## config.mk

```make
export PLATFORM = asap7
export DESIGN_NAME = writeback_unit
export DESIGN_NICKNAME = d
export VERILOG_FILES = /design/src/rtl/writeback_unit.sv
export SDC_FILE = /design/constraint.sdc
export NUM_CORES = 1
export LEC_CHECK = 0
export ABC_AREA = 1
export BUFFER_PORTS_ARGS = -buffer_cell BUFx2_ASAP7_75t_R
export CORE_MARGIN = 1.5
export CORE_UTILIZATION = 55
export CORNER = WC
export DETAILED_ROUTE_END_ITERATION = 16
export PLACE_DENSITY = 0.78
export SETUP_SLACK_MARGIN = 5.0
export SLEW_MARGIN = 0
export SYNTH_ARGS = -nofsm -noshare
export SYNTH_HDL_FRONTEND = slang
export SYNTH_SLANG_ARGS = --single-unit
```

## constraint.sdc

```tcl
# times in ps, capacitances in fF
create_clock -name clk -period 837 [get_ports clk]
set_clock_uncertainty 20 [all_clocks]
set_input_delay 251.1 -clock clk [delete_from_list [all_inputs] [get_ports clk]]
set_output_delay 251.1 -clock clk [all_outputs]
set_load 3 [all_outputs]
```

## src/rtl/writeback_unit.sv

```systemverilog
// Write-back stage: selects one register file write per cycle from load
// returns, queued ALU results, or a direct ALU bypass. Loads are
// zero/sign-extended to 64 bits; ALU results that lose to a load wait in a
// small circular FIFO. Writes to X31 are never issued.
module writeback_unit #(
   parameter int DEPTH = 4
) (
   input  logic        clk,
   input  logic        rst_n,
   input  logic        i_aluValid,
   input  logic [4:0]  i_aluDest,
   input  logic [63:0] i_aluResult,
   output logic        o_aluReady,
   input  logic        i_loadValid,
   input  logic [4:0]  i_loadDest,
   input  logic [63:0] i_loadData,
   input  logic [1:0]  i_loadSize,
   input  logic        i_loadSigned,
   output logic [4:0]  o_writeAddress,
   output logic [63:0] o_writeData,
   output logic        o_regwrite,
   output logic [31:0] o_pendingMask
);

   localparam int AW = $clog2(DEPTH);
   localparam int CW = $clog2(DEPTH + 1);
   localparam logic [CW-1:0] DEPTH_C = CW'(DEPTH);

   // FIFO storage and bookkeeping
   logic          r_valid [DEPTH];
   logic [4:0]    r_dest  [DEPTH];
   logic [63:0]   r_data  [DEPTH];
   logic [AW-1:0] r_rd_ptr;
   logic [AW-1:0] r_wr_ptr;
   logic [CW-1:0] r_count;

   // Registered write port
   logic          r_regwrite;
   logic [4:0]    r_wr_addr;
   logic [63:0]   r_wr_data;

   logic [63:0]   w_load_ext;
   logic          w_alu_accept;
   logic          w_alu_live;
   logic          w_load_live;
   logic          w_load_supp;
   logic          w_load_wr;
   logic          w_fifo_nonempty;
   logic          w_head_valid;
   logic          w_pop;
   logic          w_bypass;
   logic          w_push;

   // Acceptance depends only on the registered occupancy
   assign o_aluReady      = (r_count < DEPTH_C);
   assign w_alu_accept    = i_aluValid && o_aluReady;
   assign w_alu_live      = w_alu_accept && (i_aluDest != 5'd31);
   assign w_load_live     = i_loadValid && (i_loadDest != 5'd31);
   assign w_fifo_nonempty = (r_count != '0);
   assign w_head_valid    = r_valid[r_rd_ptr];

   // A load is older than every ALU result, so a younger write to the same
   // register (queued or arriving this cycle) makes the load value dead.
   assign w_load_supp = o_pendingMask[i_loadDest] ||
                        (w_alu_live && (i_aluDest == i_loadDest));
   assign w_load_wr   = w_load_live && !w_load_supp;
   assign w_pop       = !w_load_wr && w_fifo_nonempty;
   assign w_bypass    = !w_load_wr && !w_fifo_nonempty && w_alu_live;
   assign w_push      = w_alu_live && (w_fifo_nonempty || w_load_wr);

   // Extract the load field and extend it to 64 bits
   always_comb begin
      w_load_ext = i_loadData;
      case (i_loadSize)
         2'b00:   w_load_ext = {{56{i_loadSigned & i_loadData[7]}},  i_loadData[7:0]};
         2'b01:   w_load_ext = {{48{i_loadSigned & i_loadData[15]}}, i_loadData[15:0]};
         2'b10:   w_load_ext = {{32{i_loadSigned & i_loadData[31]}}, i_loadData[31:0]};
         default: w_load_ext = i_loadData;
      endcase
   end

   // One bit per register that still has a queued write outstanding
   genvar gi;
   generate
      for (gi = 0; gi < 32; gi++) begin : g_pending
         always_comb begin
            o_pendingMask[gi] = 1'b0;
            for (int e = 0; e < DEPTH; e++) begin
               if (r_valid[e] && (r_dest[e] == 5'(gi)))
                  o_pendingMask[gi] = 1'b1;
            end
         end
      end
   endgenerate

   // FIFO control: valid bits, pointers and occupancy
   always_ff @(posedge clk or negedge rst_n) begin
      if (!rst_n) begin
         for (int e = 0; e < DEPTH; e++) r_valid[e] <= 1'b0;
         r_rd_ptr <= '0;
         r_wr_ptr <= '0;
         r_count  <= '0;
      end else begin
         if (w_pop) begin
            r_valid[r_rd_ptr] <= 1'b0;
            r_rd_ptr          <= r_rd_ptr + AW'(1);
         end
         if (w_push) begin
            r_valid[r_wr_ptr] <= 1'b1;
            r_wr_ptr          <= r_wr_ptr + AW'(1);
         end
         if (w_push && !w_pop)
            r_count <= r_count + CW'(1);
         else if (w_pop && !w_push)
            r_count <= r_count - CW'(1);
      end
   end

   // FIFO payload storage; contents are qualified by r_valid
   always_ff @(posedge clk) begin
      if (w_push) begin
         r_dest[r_wr_ptr] <= i_aluDest;
         r_data[r_wr_ptr] <= i_aluResult;
      end
   end

   // Write-port selection: load, then FIFO head, then ALU bypass
   always_ff @(posedge clk or negedge rst_n) begin
      if (!rst_n) begin
         r_regwrite <= 1'b0;
         r_wr_addr  <= '0;
         r_wr_data  <= '0;
      end else begin
         r_regwrite <= w_load_wr || (w_pop && w_head_valid) || w_bypass;
         if (w_load_wr) begin
            r_wr_addr <= i_loadDest;
            r_wr_data <= w_load_ext;
         end else if (w_pop) begin
            r_wr_addr <= r_dest[r_rd_ptr];
            r_wr_data <= r_data[r_rd_ptr];
         end else if (w_bypass) begin
            r_wr_addr <= i_aluDest;
            r_wr_data <= i_aluResult;
         end
      end
   end

   assign o_regwrite     = r_regwrite;
   assign o_writeAddress = r_wr_addr;
   assign o_writeData    = r_wr_data;

endmodule
```

# ---- Word-level counts from Yosys, hierarchy flattened
# Memories as Yosys holds them, arrays and structs flattened.
# Index checks and enable logic that the tools add are counted.
dict set report word_totals {
  regBits 81
  mem_bits_rw 276
  output_inout_bits 103
  memories 2
}
dict set report op_classes {
  addsub 4
  order_cmp 6
  n_eq_ne 129
  mux 150
  n_bitwise 8
  n_reduce_logical 159
}
# name depth width read_ports rd_clocked_by_memory_dff write_ports line
set mem_list {}
lappend mem_list {r_data 4 64 1 0 1 32} ;# logic [63:0] r_data [DEPTH];
lappend mem_list {r_dest 4 5 5 0 1 31} ;# logic [4:0] r_dest [DEPTH];
# operator n
set ops {}
lappend ops {{$eq A5 B5 Y1 const B} 64}
lappend ops {{$mux W64} 3}
lappend ops {{$pmux W64 S3} 1}
lappend ops {{$eq A5 B4 Y1 const B} 32}
lappend ops {{$logic_and A1 B1 Y1} 142}
lappend ops {{$mux W1} 135}
lappend ops {{$eq A5 B3 Y1 const B} 16}
lappend ops {{$eq A5 B2 Y1 const B} 8}
lappend ops {{$eq A5 B1 Y1 const B} 4}
lappend ops {{$logic_not A5 Y1} 4}
lappend ops {{$mux W5} 3}
lappend ops {{$ne A5 B5 Y1 const B} 2}
lappend ops {{$mux W4} 2}
lappend ops {{$ge A3 B3 Y1 const B} 2}
lappend ops {{$lt A3 B1 Y1 const B} 2}
lappend ops {{$lt A5 B6 Y1 const B} 1}
lappend ops {{$mux W3} 2}
lappend ops {{$not A2 Y3} 2}
lappend ops {{$reduce_bool A3 Y1} 2}
lappend ops {{$bmux W1 S5} 1}
lappend ops {{$eq A5 B5 Y1} 1}
lappend ops {{$logic_not A1 Y1} 5}
lappend ops {{$add A2 B1 Y2 const B} 2}
lappend ops {{$and A4 B4 Y4} 1}
lappend ops {{13 further kinds} 19}

# ---- Longest topological paths before layout
# Gate-level depths: netlist of the first run.
dict set report depth {
  word_depth 17
  depth_mapped 19
}

# ---- Least setup slack after synthesis of the first run
# Ideal clock, no wire load.
dict set report synth_timing {
  path_type {input to register}
  from {input port i_loadDest[1]}
  to {memory r_data[0][41]}
  arrival_ps 829.3
  t_required_ps 787.0
  slack_ps -42.3
  stages 17
  path_buffers 3
  path_cell_list {BUFx4f INVx4 NOR2x1 INVx1 AOI21x1 NOR2x1 INVx1 OAI21x1 NAND2x1 OAI21x1 NAND2x1 OAI21x1 NAND2x2 BUFx12f BUFx6f OAI21x1 NAND2x2}
}
dict set report synth_via {
  elab_chain_len 9
  elab_cells_between_ends 13
  cone_classes {eq/ne (2); mux (4); reduce/logical (7)}
}
# item line
set synth_rtl {}
lappend synth_rtl {{from (decl)} 15} ;# input logic [4:0] i_loadDest,
lappend synth_rtl {{$bmux W1 S5 / $eq A5 B5 Y1 (equally long branches)} {64, 65}}
lappend synth_rtl {{$mux W1 (implied by the code) / $logic_and A1 B1 Y1 (equally long branches)} {64, 65}}
lappend synth_rtl {{$logic_or A1 B1 Y1} 64} ;# assign w_load_supp = o_pendingMask[i_loadDest] ||
lappend synth_rtl {{$logic_not A1 Y1} 66} ;# assign w_load_wr = w_load_live && !w_load_supp;
lappend synth_rtl {{$logic_and A1 B1 Y1 *} 66}
lappend synth_rtl {{$logic_or A1 B1 Y1 *} 69} ;# assign w_push = w_alu_live && (w_fifo_nonempty || w_load_wr);
lappend synth_rtl {{$logic_and A1 B1 Y1 *} 69}
lappend synth_rtl {{$mux W1 *} 121} ;# if (w_push) begin
lappend synth_rtl {{$mux W1 (implied by the code) *} 123} ;# r_data[r_wr_ptr] <= i_aluResult;
lappend synth_rtl {{to (decl)} 32}
# Every way passes the cells marked *; elsewhere a longest branch is shown, timed or not. The select of a mux whose other input is x is not followed.

# ---- Worst setup path after layout of the first run
dict set report layout_timing {
  from {register r_valid[3] in the netlist's numbering}
  to {output port o_pendingMask[6]}
}
dict set report layout_via {
  elab_chain_len 5
}
# item line
set layout_rtl {}
lappend layout_rtl {{from (decl)} 30} ;# logic r_valid [DEPTH];
lappend layout_rtl {{from (signal, indexed assignment)} 105} ;# r_valid[r_rd_ptr] <= 1'b0;
lappend layout_rtl {{from (signal, indexed assignment)} 109} ;# r_valid[r_wr_ptr] <= 1'b1;
lappend layout_rtl {{$logic_and A1 B1 Y1} 89} ;# if (r_valid[e] && (r_dest[e] == 5'(gi)))
lappend layout_rtl {{$mux W1 (4 in series)} 89}
lappend layout_rtl {{to (decl)} 22} ;# output logic [31:0] o_pendingMask
# Every way passes these cells.

==> metrics.txt, run 1 <==
status finished, final reports clean; synthesized-area fraction occupied by xor and xnor cells 0.00345; power density over cell area 6800 nW/um^2; highest fanout seen on the critical path 11; full die area approximately 840 um^2; total number of placement rows 95; synthesized flop and latch total about 360; switching power as a share of total power 0.468; M4 wire length 1090 um; area fraction in and, or, nand and nor cells after synthesis 0.318; first-pass detailed-route iteration total 6; number of buffers inserted to repair setup after CTS 0; switching power 1270 uW; placeable core region 666 um^2; adder and majority cell fraction of the synthesized area 0; largest net degree at the start of global routing 58; async set-or-reset flop fraction in the synthesized netlist 0.227; endpoint kind of the worst setup timing path output pin; cts-stage hold buffer count 0; CTS tree built; number of vias per cell after detailed routing ~8.1; Total Routed Length 9070 um; syn avg cell area 0.130 um^2; Max Clk Rate 1.25 GHz; HP Start r_data[0][14]; hold slack 69.4 ps; sequential-to-total area share from yosys stat 0.299; M3 WL 4540 um; vias after detailed routing 26703; total of buffers placed on input and output ports 247; total count of max-transition violations in the final report 0; worst flop-to-flop path endpoint r_data[2][32]; Finish-stage setup viols 0; main combinational cell family by area after synthesis simple AND/OR/NAND/NOR gates; final worst path period share 0.955; number of clock buffers inserted by TritonCTS 22; capture endpoint of the worst hold path r_data[0][14]; Comb power frac 0.579; post-synthesis compound-gate area fraction 0.257; peak supply drop 2800 uV; Clock power frac 0.118; arrival time at the worst endpoint 528 ps; mean routed wirelength per cell 2.74 um; critical path data required time 566 ps; insertion delay of the later-clocked pin in the worst-skew pair approximately 130 ps; maxcap violations 0; internal power contribution between 1000 and 1500 uW; largest buffer count on any clock path 3; iteration-0 DRC count of the detailed router around 620; leakage power figure 3.91 uW; DRC violation count after routing 0; ports placed on the boundary 248; netlist area before placement 372 um^2; Post-Syn Instances ~2900; Worst-Margin Slew 265 ps; cts repair resizes 0; relative max-transition margin 0.171; worst hold path stage count 3; Hold Path Class flip-flop to flip-flop; unrepaired setup endpoints after global routing false; total number of clock tree sinks 357; DIE HEIGHT 29.0 um; beginning of the worst register-to-register path r_dest[0][1]; Antenna Nets Post-Route 0; count of yosys warnings during synthesis 1; first-pass GRT wire length approximately 14000 um; number of different library cells in the post-synthesis netlist 33; placer congestion estimate 0.597; Setup CP Type flip-flop to output pin; type of element launching the critical path flip-flop; commonest register cell after synthesis DFFHQNx1; CTS H-tree lvls 1; minimum setup slack after placement -10.9 ps; vias in the first global route 24485; setup slack on the worst flop-to-flop path 41 ps; wire length on M2 3150 um; Remaining Overflow, GRT 0; gr usage total 0.127; # diodes 0; final layout net count 3199; layout overhead on the synthesized area 7.24%; worst reg2reg path depth 17; total half-perimeter wirelength after legalization and detailed placement 6500 um; clock-pin slew on the worst setup and hold paths approximately 24 ps; Final Hold Violating Endpoints 0; initial core utilization 0.558; worst setup slack after layout 37.4 ps; floorplan die width 29.0 um; root cell of the clock tree BUFx8; share of cells above drive strength 1 0.209; sequential power share 0.303; minimum clock period after layout 800 ps
per-stage QoR:
| stage | cells | setup TNS (ps) | cell area [um^2] | power [uW] | util |
|---|---|---|---|---|---|
| after floorplan | 2937 | 0 | 376 | 2170 | - |
| after global routing | 3308 | 0 | 399 | 2800 | 0.598 |
| after global placement | 3268 | -15.0 | 389 | 2370 | 0.584 |
| after detailed placement | 3268 | -323 | 389 | 2390 | 0.584 |
| after CTS | 3308 | 0 | 399 | 2710 | 0.598 |
| final | 3308 | 0 | 399 | 2710 | 0.598 |
power groups by stage:
stage / Sequential, uW / Clock, uW / Combinational (uW)
CTS: 823 / 319 / 1560
global placement: 833 / 0 / 1530
finish: 823 / 320 / 1570
global route: 831 / 331 / 1630
floorplan: 819 / 0 / 1350
detailed placement: 836 / 0 / 1560
layout by cell type (no fill, tap or decap), drive strengths merged, types with 2 or more instances in the layout:
cell	instances
AO21	28
AO22	70
AOI22	103
NAND3	315
BUF	422
AO221	71
NAND2	393
NOR3	4
AOI21	95
AND3	120
OR3	2
OAI22	8
XNOR2	8
OR2	6
TIEHI	81
DFFASRHQN	81
DFFHQN	276
OAI21	392
OA21	4
INV	436
AND2	26
NOR2	126
worst max-delay path, stage by stage, from the launching register on:
cell and delay, ps:
DFFASRHQNx1 119, NOR2x1 103, AND3x1 67, OR2x2 34, NOR2x1 19, INVx1 17, BUFx2 36
registers in the layout, indices dropped and copies added, names as in the netlist:
register and count:
r_valid 4, r_data 256, r_count 3, o_writeData 64, r_dest 20, r_wr_ptr 2
o_regwrite 1, o_writeAddress 5, r_rd_ptr 2
layer usage:
metal  vias up  GRT usage  part of all wire
M7           -          0                 0
M6           0          0           0.00055
M5           6     0.0250             0.032
M4         236     0.0271              0.12
M3        1928      0.267              0.50
M2       14823      0.296              0.35
M1        9710          -                 -
cell families (layout without fill, tap and decap cells):
| group | count (synthesis) | count (layout) |
|---|---|---|
| other cells | 1 | 81 |
| xor+xnor | 8 | 8 |
| flops | 357 | 357 |
| compound gates | 772 | 772 |
| simple gates | 993 | 993 |
| buf+inv | 726 | 859 |
worst max path at each step:
stage	startpoint	endpoint	slack, ps	cells past startpoint
CTS	r_dest[3][4]	o_pendingMask[13]	39	7
detailed placement	i_loadDest[0]	r_data[2][17]	-11	14
global route	r_dest[0][4]	o_pendingMask[6]	17	7
global placement	i_loadDest[0]	r_data[2][18]	-4	14
floorplan	i_loadDest[0]	r_data[1][54]	10	16
finish	r_valid[3]	o_pendingMask[6]	37	6
layout make-up:
type | instances | area (um^2)
Clock buffer | 35 | 8.69
Clock inverter | 5 | 0.802
Fill cell | 3345 | 268
Inverter | 432 | 19.6
Multi-Input combinational cell | 1773 | 215
Sequential cell | 357 | 111
Tap cell | 238 | 6.94
Tie cell | 81 | 3.54
Timing Repair Buffer | 387 | 32.8
cell usage after synthesis (81+ instances only):
| master | instances | area [um^2] |
|---|---|---|
| NOR2x1 | 106 | 9.27 |
| OAI21x1 | 392 | 45.7 |
| NAND2x1 | 275 | 24.1 |
| AND3x1 | 120 | 10.5 |
| BUFx2 | 226 | 16.5 |
| INVx1 | 408 | 17.8 |
| NAND3x1 | 315 | 50.5 |
| AOI21x1 | 95 | 11.1 |
| AOI22x1 | 103 | 15.0 |
| DFFASRHQNx1 | 81 | 30.7 |
| NAND2x2 | 118 | 17.2 |
| DFFHQNx1 | 276 | 80.5 |
(Power assumes the default switching activity.)
==> run 2: changes to the inputs <==
--- a/config.mk
+++ b/config.mk
@@ -11,7 +11,7 @@
 export CORE_UTILIZATION = 55
 export CORNER = WC
 export DETAILED_ROUTE_END_ITERATION = 16
-export PLACE_DENSITY = 0.78
+export PLACE_DENSITY = 0.75
 export SETUP_SLACK_MARGIN = 5.0
 export SLEW_MARGIN = 0
 export SYNTH_ARGS = -nofsm -noshare
==> constraint.sdc (replaced) <==
# times in ps, capacitances in fF
create_clock -name clk -period 850 [get_ports clk]
set_clock_uncertainty 20 [all_clocks]
set_input_delay 255 -clock clk [delete_from_list [all_inputs] [get_ports clk]]
set_output_delay 255 -clock clk [all_outputs]
set_load 3 [all_outputs]
==> run 2 against run 1 <==
  * Global-route usage is 0.11 points lower
  * Combinational power about the same
  * Die area unchanged
  * Final area down 0.34%
  * Core utilization down 0.20 points
  * Count of clock-buffer cells in the layout increased by 1
  * Sequential share of layout area grew 0.095 points
  * Largest power group unchanged
==> metrics.txt, run 2 (synthesis gave the netlist of run 1 again) <==
maxcap violations 0 (unchanged); Final Hold Violating Endpoints 0 (unchanged); initial core utilization 0.558 (unchanged); Setup CP Type flip-flop to output pin; setup slack on the worst flop-to-flop path 50 ps (+9 ps); most used cells in the layout excluding fill and tap cells 402 x INVx1, 392 x OAI21x1, 315 x NAND3x1; max incr delay on CP 116 ps (-3 ps); Buf+Inv Stages, Crit Path 3 (+1); Placed Instance Area 388 um^2 (-0.37%); M3 WL 4530 um (-0.15%); highest fanout seen on the critical path 6 (-5); minimum clock period after layout 819 ps; most frequent standard cell in the layout excluding fill and tap cells INVx1; minimum setup slack after placement 9.43 ps (+20.3 ps); unrepaired setup endpoints after global routing false; leakage power figure 3.88 uW (-0.85%); highest routing layer actually used M5; vias after detailed routing 26651 (-0.19%); cts repair resizes 0 (unchanged); root cell of the clock tree BUFx8; final worst path period share 0.964; Finish-stage setup viols 0 (unchanged); critical path data required time 575 ps (+9 ps); largest net degree at the start of global routing 55 (-5.2%); insertion delay of the later-clocked pin in the worst-skew pair 134 ps (about the same); peak supply drop 3600 uV (+29%); placeable core region 666 um^2 (unchanged); Reg with most FFs r_data; floorplan die width 29.0 um (unchanged); iteration-0 DRC count of the detailed router 541 (-13%); Max Clk Rate 1.22 GHz; Total Routed Length 8950 um (-1.3%); final layout net count 3187 (-0.38%); number of clock buffers inserted by TritonCTS 22 (unchanged); number of flip-flops in the largest register 256 (unchanged); # diodes 0 (unchanged); sequence of cells on the critical path INVx2, NOR2x1, NAND2x1, NOR2x1, NOR2x1, AND2x2, INVx1, BUFx2; clock-pin slew on the worst setup and hold paths 26 ps (+2 ps); M4 wire length 1040 um (-4.3%); placer congestion estimate 0.605 (+1.3%); CTS tree built; first-pass GRT wire length 13600 um (-0.68%); layout overhead on the synthesized area 6.87%; full die area 841 um^2 (unchanged); Hold Path Class flip-flop to flip-flop; DRC violation count after routing 0 (unchanged); total negative slack for setup checks 0 ps (unchanged); wire length on M2 3130 um (-0.57%); status finished, final reports clean; total of buffers placed on input and output ports 247 (unchanged); share of cells above drive strength 1 0.206 (-0.00343); Remaining Overflow, GRT 0 (unchanged); first-pass detailed-route iteration total 4 (-2); total number of clock tree sinks 357 (unchanged); largest buffer count on any clock path 3 (unchanged); cts-stage hold buffer count 0 (unchanged); type of element launching the critical path flip-flop; DIE HEIGHT 29.0 um (unchanged); power density over cell area 6700 nW/um^2 (-1.5%); arrival time at the worst endpoint 544 ps (+16 ps); gr usage total 0.126 (-0.00114); total half-perimeter wirelength after legalization and detailed placement 6400 um (-1.5%); Worst-Margin Slew 267 ps (+1.72 ps); relative max-transition margin 0.166 (-0.00538); CTS H-tree lvls 1 (unchanged); total number of placement rows 95 (unchanged); total count of max-transition violations in the final report 0 (unchanged); worst setup slack after layout 31.0 ps (-6.41 ps); family with the most delay on the worst path simple AND/OR/NAND/NOR gates; cell type with the highest occurrence count on the critical path NOR2x1; post-route cell area 397 um^2 (-0.34%); mean routed wirelength per cell 2.72 um (-0.96%); ports placed on the boundary 248 (unchanged); cell type of the slowest stage on the worst timing path DFFHQNx1; Antenna Nets Post-Route 0 (unchanged); vias in the first global route 24371 (-0.47%); number of vias per cell after detailed routing 8.09 (+0.17%); number of buffers inserted to repair setup after CTS 0 (unchanged); endpoint kind of the worst setup timing path output pin; Final Power 2660 uW (-1.8%); Finished Core Util 0.596 (-0.00204)
run 2: report_power, final:
group	internal, uW	switching, uW
logic	520	1010
clock network	174	143
registers	722	86.6
total	1420	1240
run 2: layout make-up:
| class | count | area, um^2 |
|---|---|---|
| fillers | 3343 | 269 |
| multi-input cells | 1773 | 215 |
| flip-flops and latches | 357 | 111 |
| repair buffers | 375 | 31.4 |
| inverters | 432 | 19.5 |
| clock buffers | 36 | 8.98 |
| well taps | 238 | 6.94 |
| tie cells | 81 | 3.54 |
| clock inverters | 4 | 0.598 |
run 2: worst register-to-register path: cells and delay by family (launching register included):
| kind | cells | stage delay [ps] |
|---|---|---|
| AOI/OAI and AO/OA | 4 | 162 |
| buffers and inverters | 3 | 127 |
| DFF | 1 | 101 |
| and+or+nand+nor | 9 | 361 |
run 2: metal layers:
layer / track usage / vias to the layer above
M1: - / 9686
M2: 0.294 / 14919
M3: 0.266 / 1821
M4: 0.0262 / 225
M5: 0.0222 / 0
M6: 0 / 0
M7: 0 / -
run 2: final timing paths:
path                                     from          endpoint  depth (start not counted)
worst min register to register  r_data[1][41]     r_data[1][41]                          3
worst max register to register   r_dest[3][4]     r_data[2][49]                         16
worst max-delay path             r_dest[3][1]  o_pendingMask[1]                          8
max in group asynchronous               rst_n   o_writeData[16]                          2
min in group asynchronous               rst_n   o_writeData[61]                          1
worst min-delay path            r_data[1][41]     r_data[1][41]                          3
run 2: stage by stage:
step                hold WS (ps)  instances
floorplan                   68.0       2937
global placement            69.5       3256
detailed placement          70.1       3256
CTS                         70.7       3296
global route                73.9       3296
finish                      70.2       3296
==> run 3: changes to the inputs <==
--- a/config.mk
+++ b/config.mk
@@ -8,10 +8,10 @@
 export ABC_AREA = 1
 export BUFFER_PORTS_ARGS = -buffer_cell BUFx2_ASAP7_75t_R
 export CORE_MARGIN = 1.5
-export CORE_UTILIZATION = 55
+export CORE_UTILIZATION = 45
 export CORNER = WC
 export DETAILED_ROUTE_END_ITERATION = 16
-export PLACE_DENSITY = 0.75
+export PLACE_DENSITY = 0.64
 export SETUP_SLACK_MARGIN = 5.0
 export SLEW_MARGIN = 0
 export SYNTH_ARGS = -nofsm -noshare
==> run 3 against run 2 <==
  * Critical path depth stayed put
  * Global-route usage decreased by 1.2 points
  * Critical path type unchanged
  * Fmax is 0.19% lower
  * Register-to-register slack worse by 6 ps
  * Die area grew 20%
  * Final cell count increased by 1.0%
==> metrics.txt, run 3 (synthesis gave the netlist of run 1 again) <==
status finished, final reports clean; Max Clk Rate 1.22 GHz (-0.19%); floorplan die width 31.7 um (+9.5%); Hold Path Class flip-flop to flip-flop; Finished Core Util 0.485 (-0.112); final worst path period share 0.965 (+0.00182); number of filler instances in the final layout 4106 (+23%); Total Routed Length 9740 um (+8.8%); clock-pin slew on the worst setup and hold paths 24 ps (-2 ps); total count of max-transition violations in the final report 0 (unchanged); power density over cell area 6700 nW/um^2 (about the same); minimum clock period after layout 821 ps (+1.54 ps); cts-stage hold buffer count 0 (unchanged); CTS H-tree lvls 1 (unchanged); Antenna Nets Post-Route 0 (unchanged); type of element launching the critical path flip-flop; placer congestion estimate 0.612 (+1.2%); Finish-stage setup viols 0 (unchanged); leakage power figure 3.88 uW (about the same); total of buffers placed on input and output ports 247 (unchanged); number of clock buffers inserted by TritonCTS 23 (+4.5%); most frequent standard cell in the layout excluding fill and tap cells INVx1; share of cells above drive strength 1 0.207 (+0.00156); DIE HEIGHT 31.7 um (+9.5%); first-pass GRT wire length 14400 um (+6.3%); placeable core region 822 um^2 (+23%); Reg with most FFs r_data; insertion delay of the later-clocked pin in the worst-skew pair 139 ps (+4 ps); total number of clock tree sinks 357 (unchanged); hold slack 70.3 ps (+0.163 ps); full die area 1010 um^2 (+20%); initial core utilization 0.452 (-0.106); vias in the first global route 24401 (+0.12%); root cell of the clock tree BUFx8; largest buffer count on any clock path 3 (unchanged); endpoint kind of the worst setup timing path output pin; iteration-0 DRC count of the detailed router 552 (+2.0%); gr usage total 0.113 (-0.0123); layout overhead on the synthesized area 7.20%; maxcap violations 0 (unchanged); highest fanout seen on the critical path 6 (unchanged); DRC violation count after routing 0 (unchanged); ports placed on the boundary 248 (unchanged); Remaining Overflow, GRT 0 (unchanged); critical path data required time 575 ps (about the same); final layout net count 3192 (+0.16%); cts repair resizes 0 (unchanged); # diodes 0 (unchanged); relative max-transition margin 0.112 (-0.0536); arrival time at the worst endpoint 546 ps (+2 ps); vias after detailed routing 26697 (+0.17%); CTS tree built; number of flip-flops in the largest register 256 (unchanged); number of buffers inserted to repair setup after CTS 0 (unchanged); total half-perimeter wirelength after legalization and detailed placement 6900 um (+7.9%); total negative slack for setup checks 0 ps (unchanged); unrepaired setup endpoints after global routing false; Worst-Margin Slew 284 ps (+17.2 ps); most used cells in the layout excluding fill and tap cells 402 x INVx1, 392 x OAI21x1, 315 x NAND3x1; peak supply drop 4000 uV (+11%); Final Hold Violating Endpoints 0 (unchanged); number of vias per cell after detailed routing 8.02 (-0.85%); Setup CP Type flip-flop to output pin; largest net degree at the start of global routing 53 (-3.6%); mean routed wirelength per cell 2.92 um (+7.7%); first-pass detailed-route iteration total 8 (+4); total number of placement rows 106 (+12%)
-- run 3: cell types whose count changed in the layout (fill, tap and decap cells not counted), sizes merged --
cell     previous run  this run
CKINVDC             1         2
BUF               411       413
INV               435       438
-- run 3: metal layers --
layer	vias up	GRT usage	wire length, um
M1	9697	-	-
M2	15140	0.266	3640
M3	1643	0.236	4830
M4	217	0.0251	955
M5	0	0.0222	312
M6	0	0	0
M7	-	0	0
-- run 3: power breakdown --
part | switching (uW) | internal (uW)
clock network | 148 | 156
registers | 87.0 | 722
logic | 1030 | 526
total | 1260 | 1400
-- run 3: final cells by class --
class / instances / area [um^2] / area share
multi-input combinational: 1773 / 215 / 0.540
sequential: 357 / 111 / 0.279
timing repair buffer: 379 / 32.1 / 0.0807
inverter: 432 / 19.5 / 0.0490
clock buffer: 34 / 8.03 / 0.0202
tap: 266 / 7.76 / 0.0195
tie: 81 / 3.54 / 0.00889
clock inverter: 8 / 1.17 / 0.00293
-- run 3: stage by stage --
stage,cell area [um^2],total power [uW],cells,setup slack (ps)
floorplan,375,2130,2937,5.78
global placement,389,2350,3288,16.1
detailed placement,389,2370,3288,9.49
CTS,398,2670,3330,28.8
global route,398,2760,3330,10.2
finish,398,2670,3330,29.5
-- run 3: critical path, cell delays in order (launching register included) --
cell and delay (ps):
DFFHQNx1 116, INVx2 35, NOR2x1 53, NAND2x1 56, NOR2x1 29, NOR2x1 27
AND2x2 40, INVx1 14, BUFx2 36
-- run 3: path summary, 6_finish.rpt --
kind | from | endpoint | slack, ps | depth (start not counted)
max in group asynchronous | rst_n | o_writeData[51] | 502 | 2
min reg2reg | r_data[0][6] | r_data[0][6] | 70 | 3
min in group asynchronous | rst_n | o_writeData[36] | 125 | 1
max reg2reg | r_valid[1] | r_data[0][43] | 44 | 16
min | r_data[0][6] | r_data[0][6] | 70 | 3
max | r_dest[3][1] | o_pendingMask[1] | 29 | 8
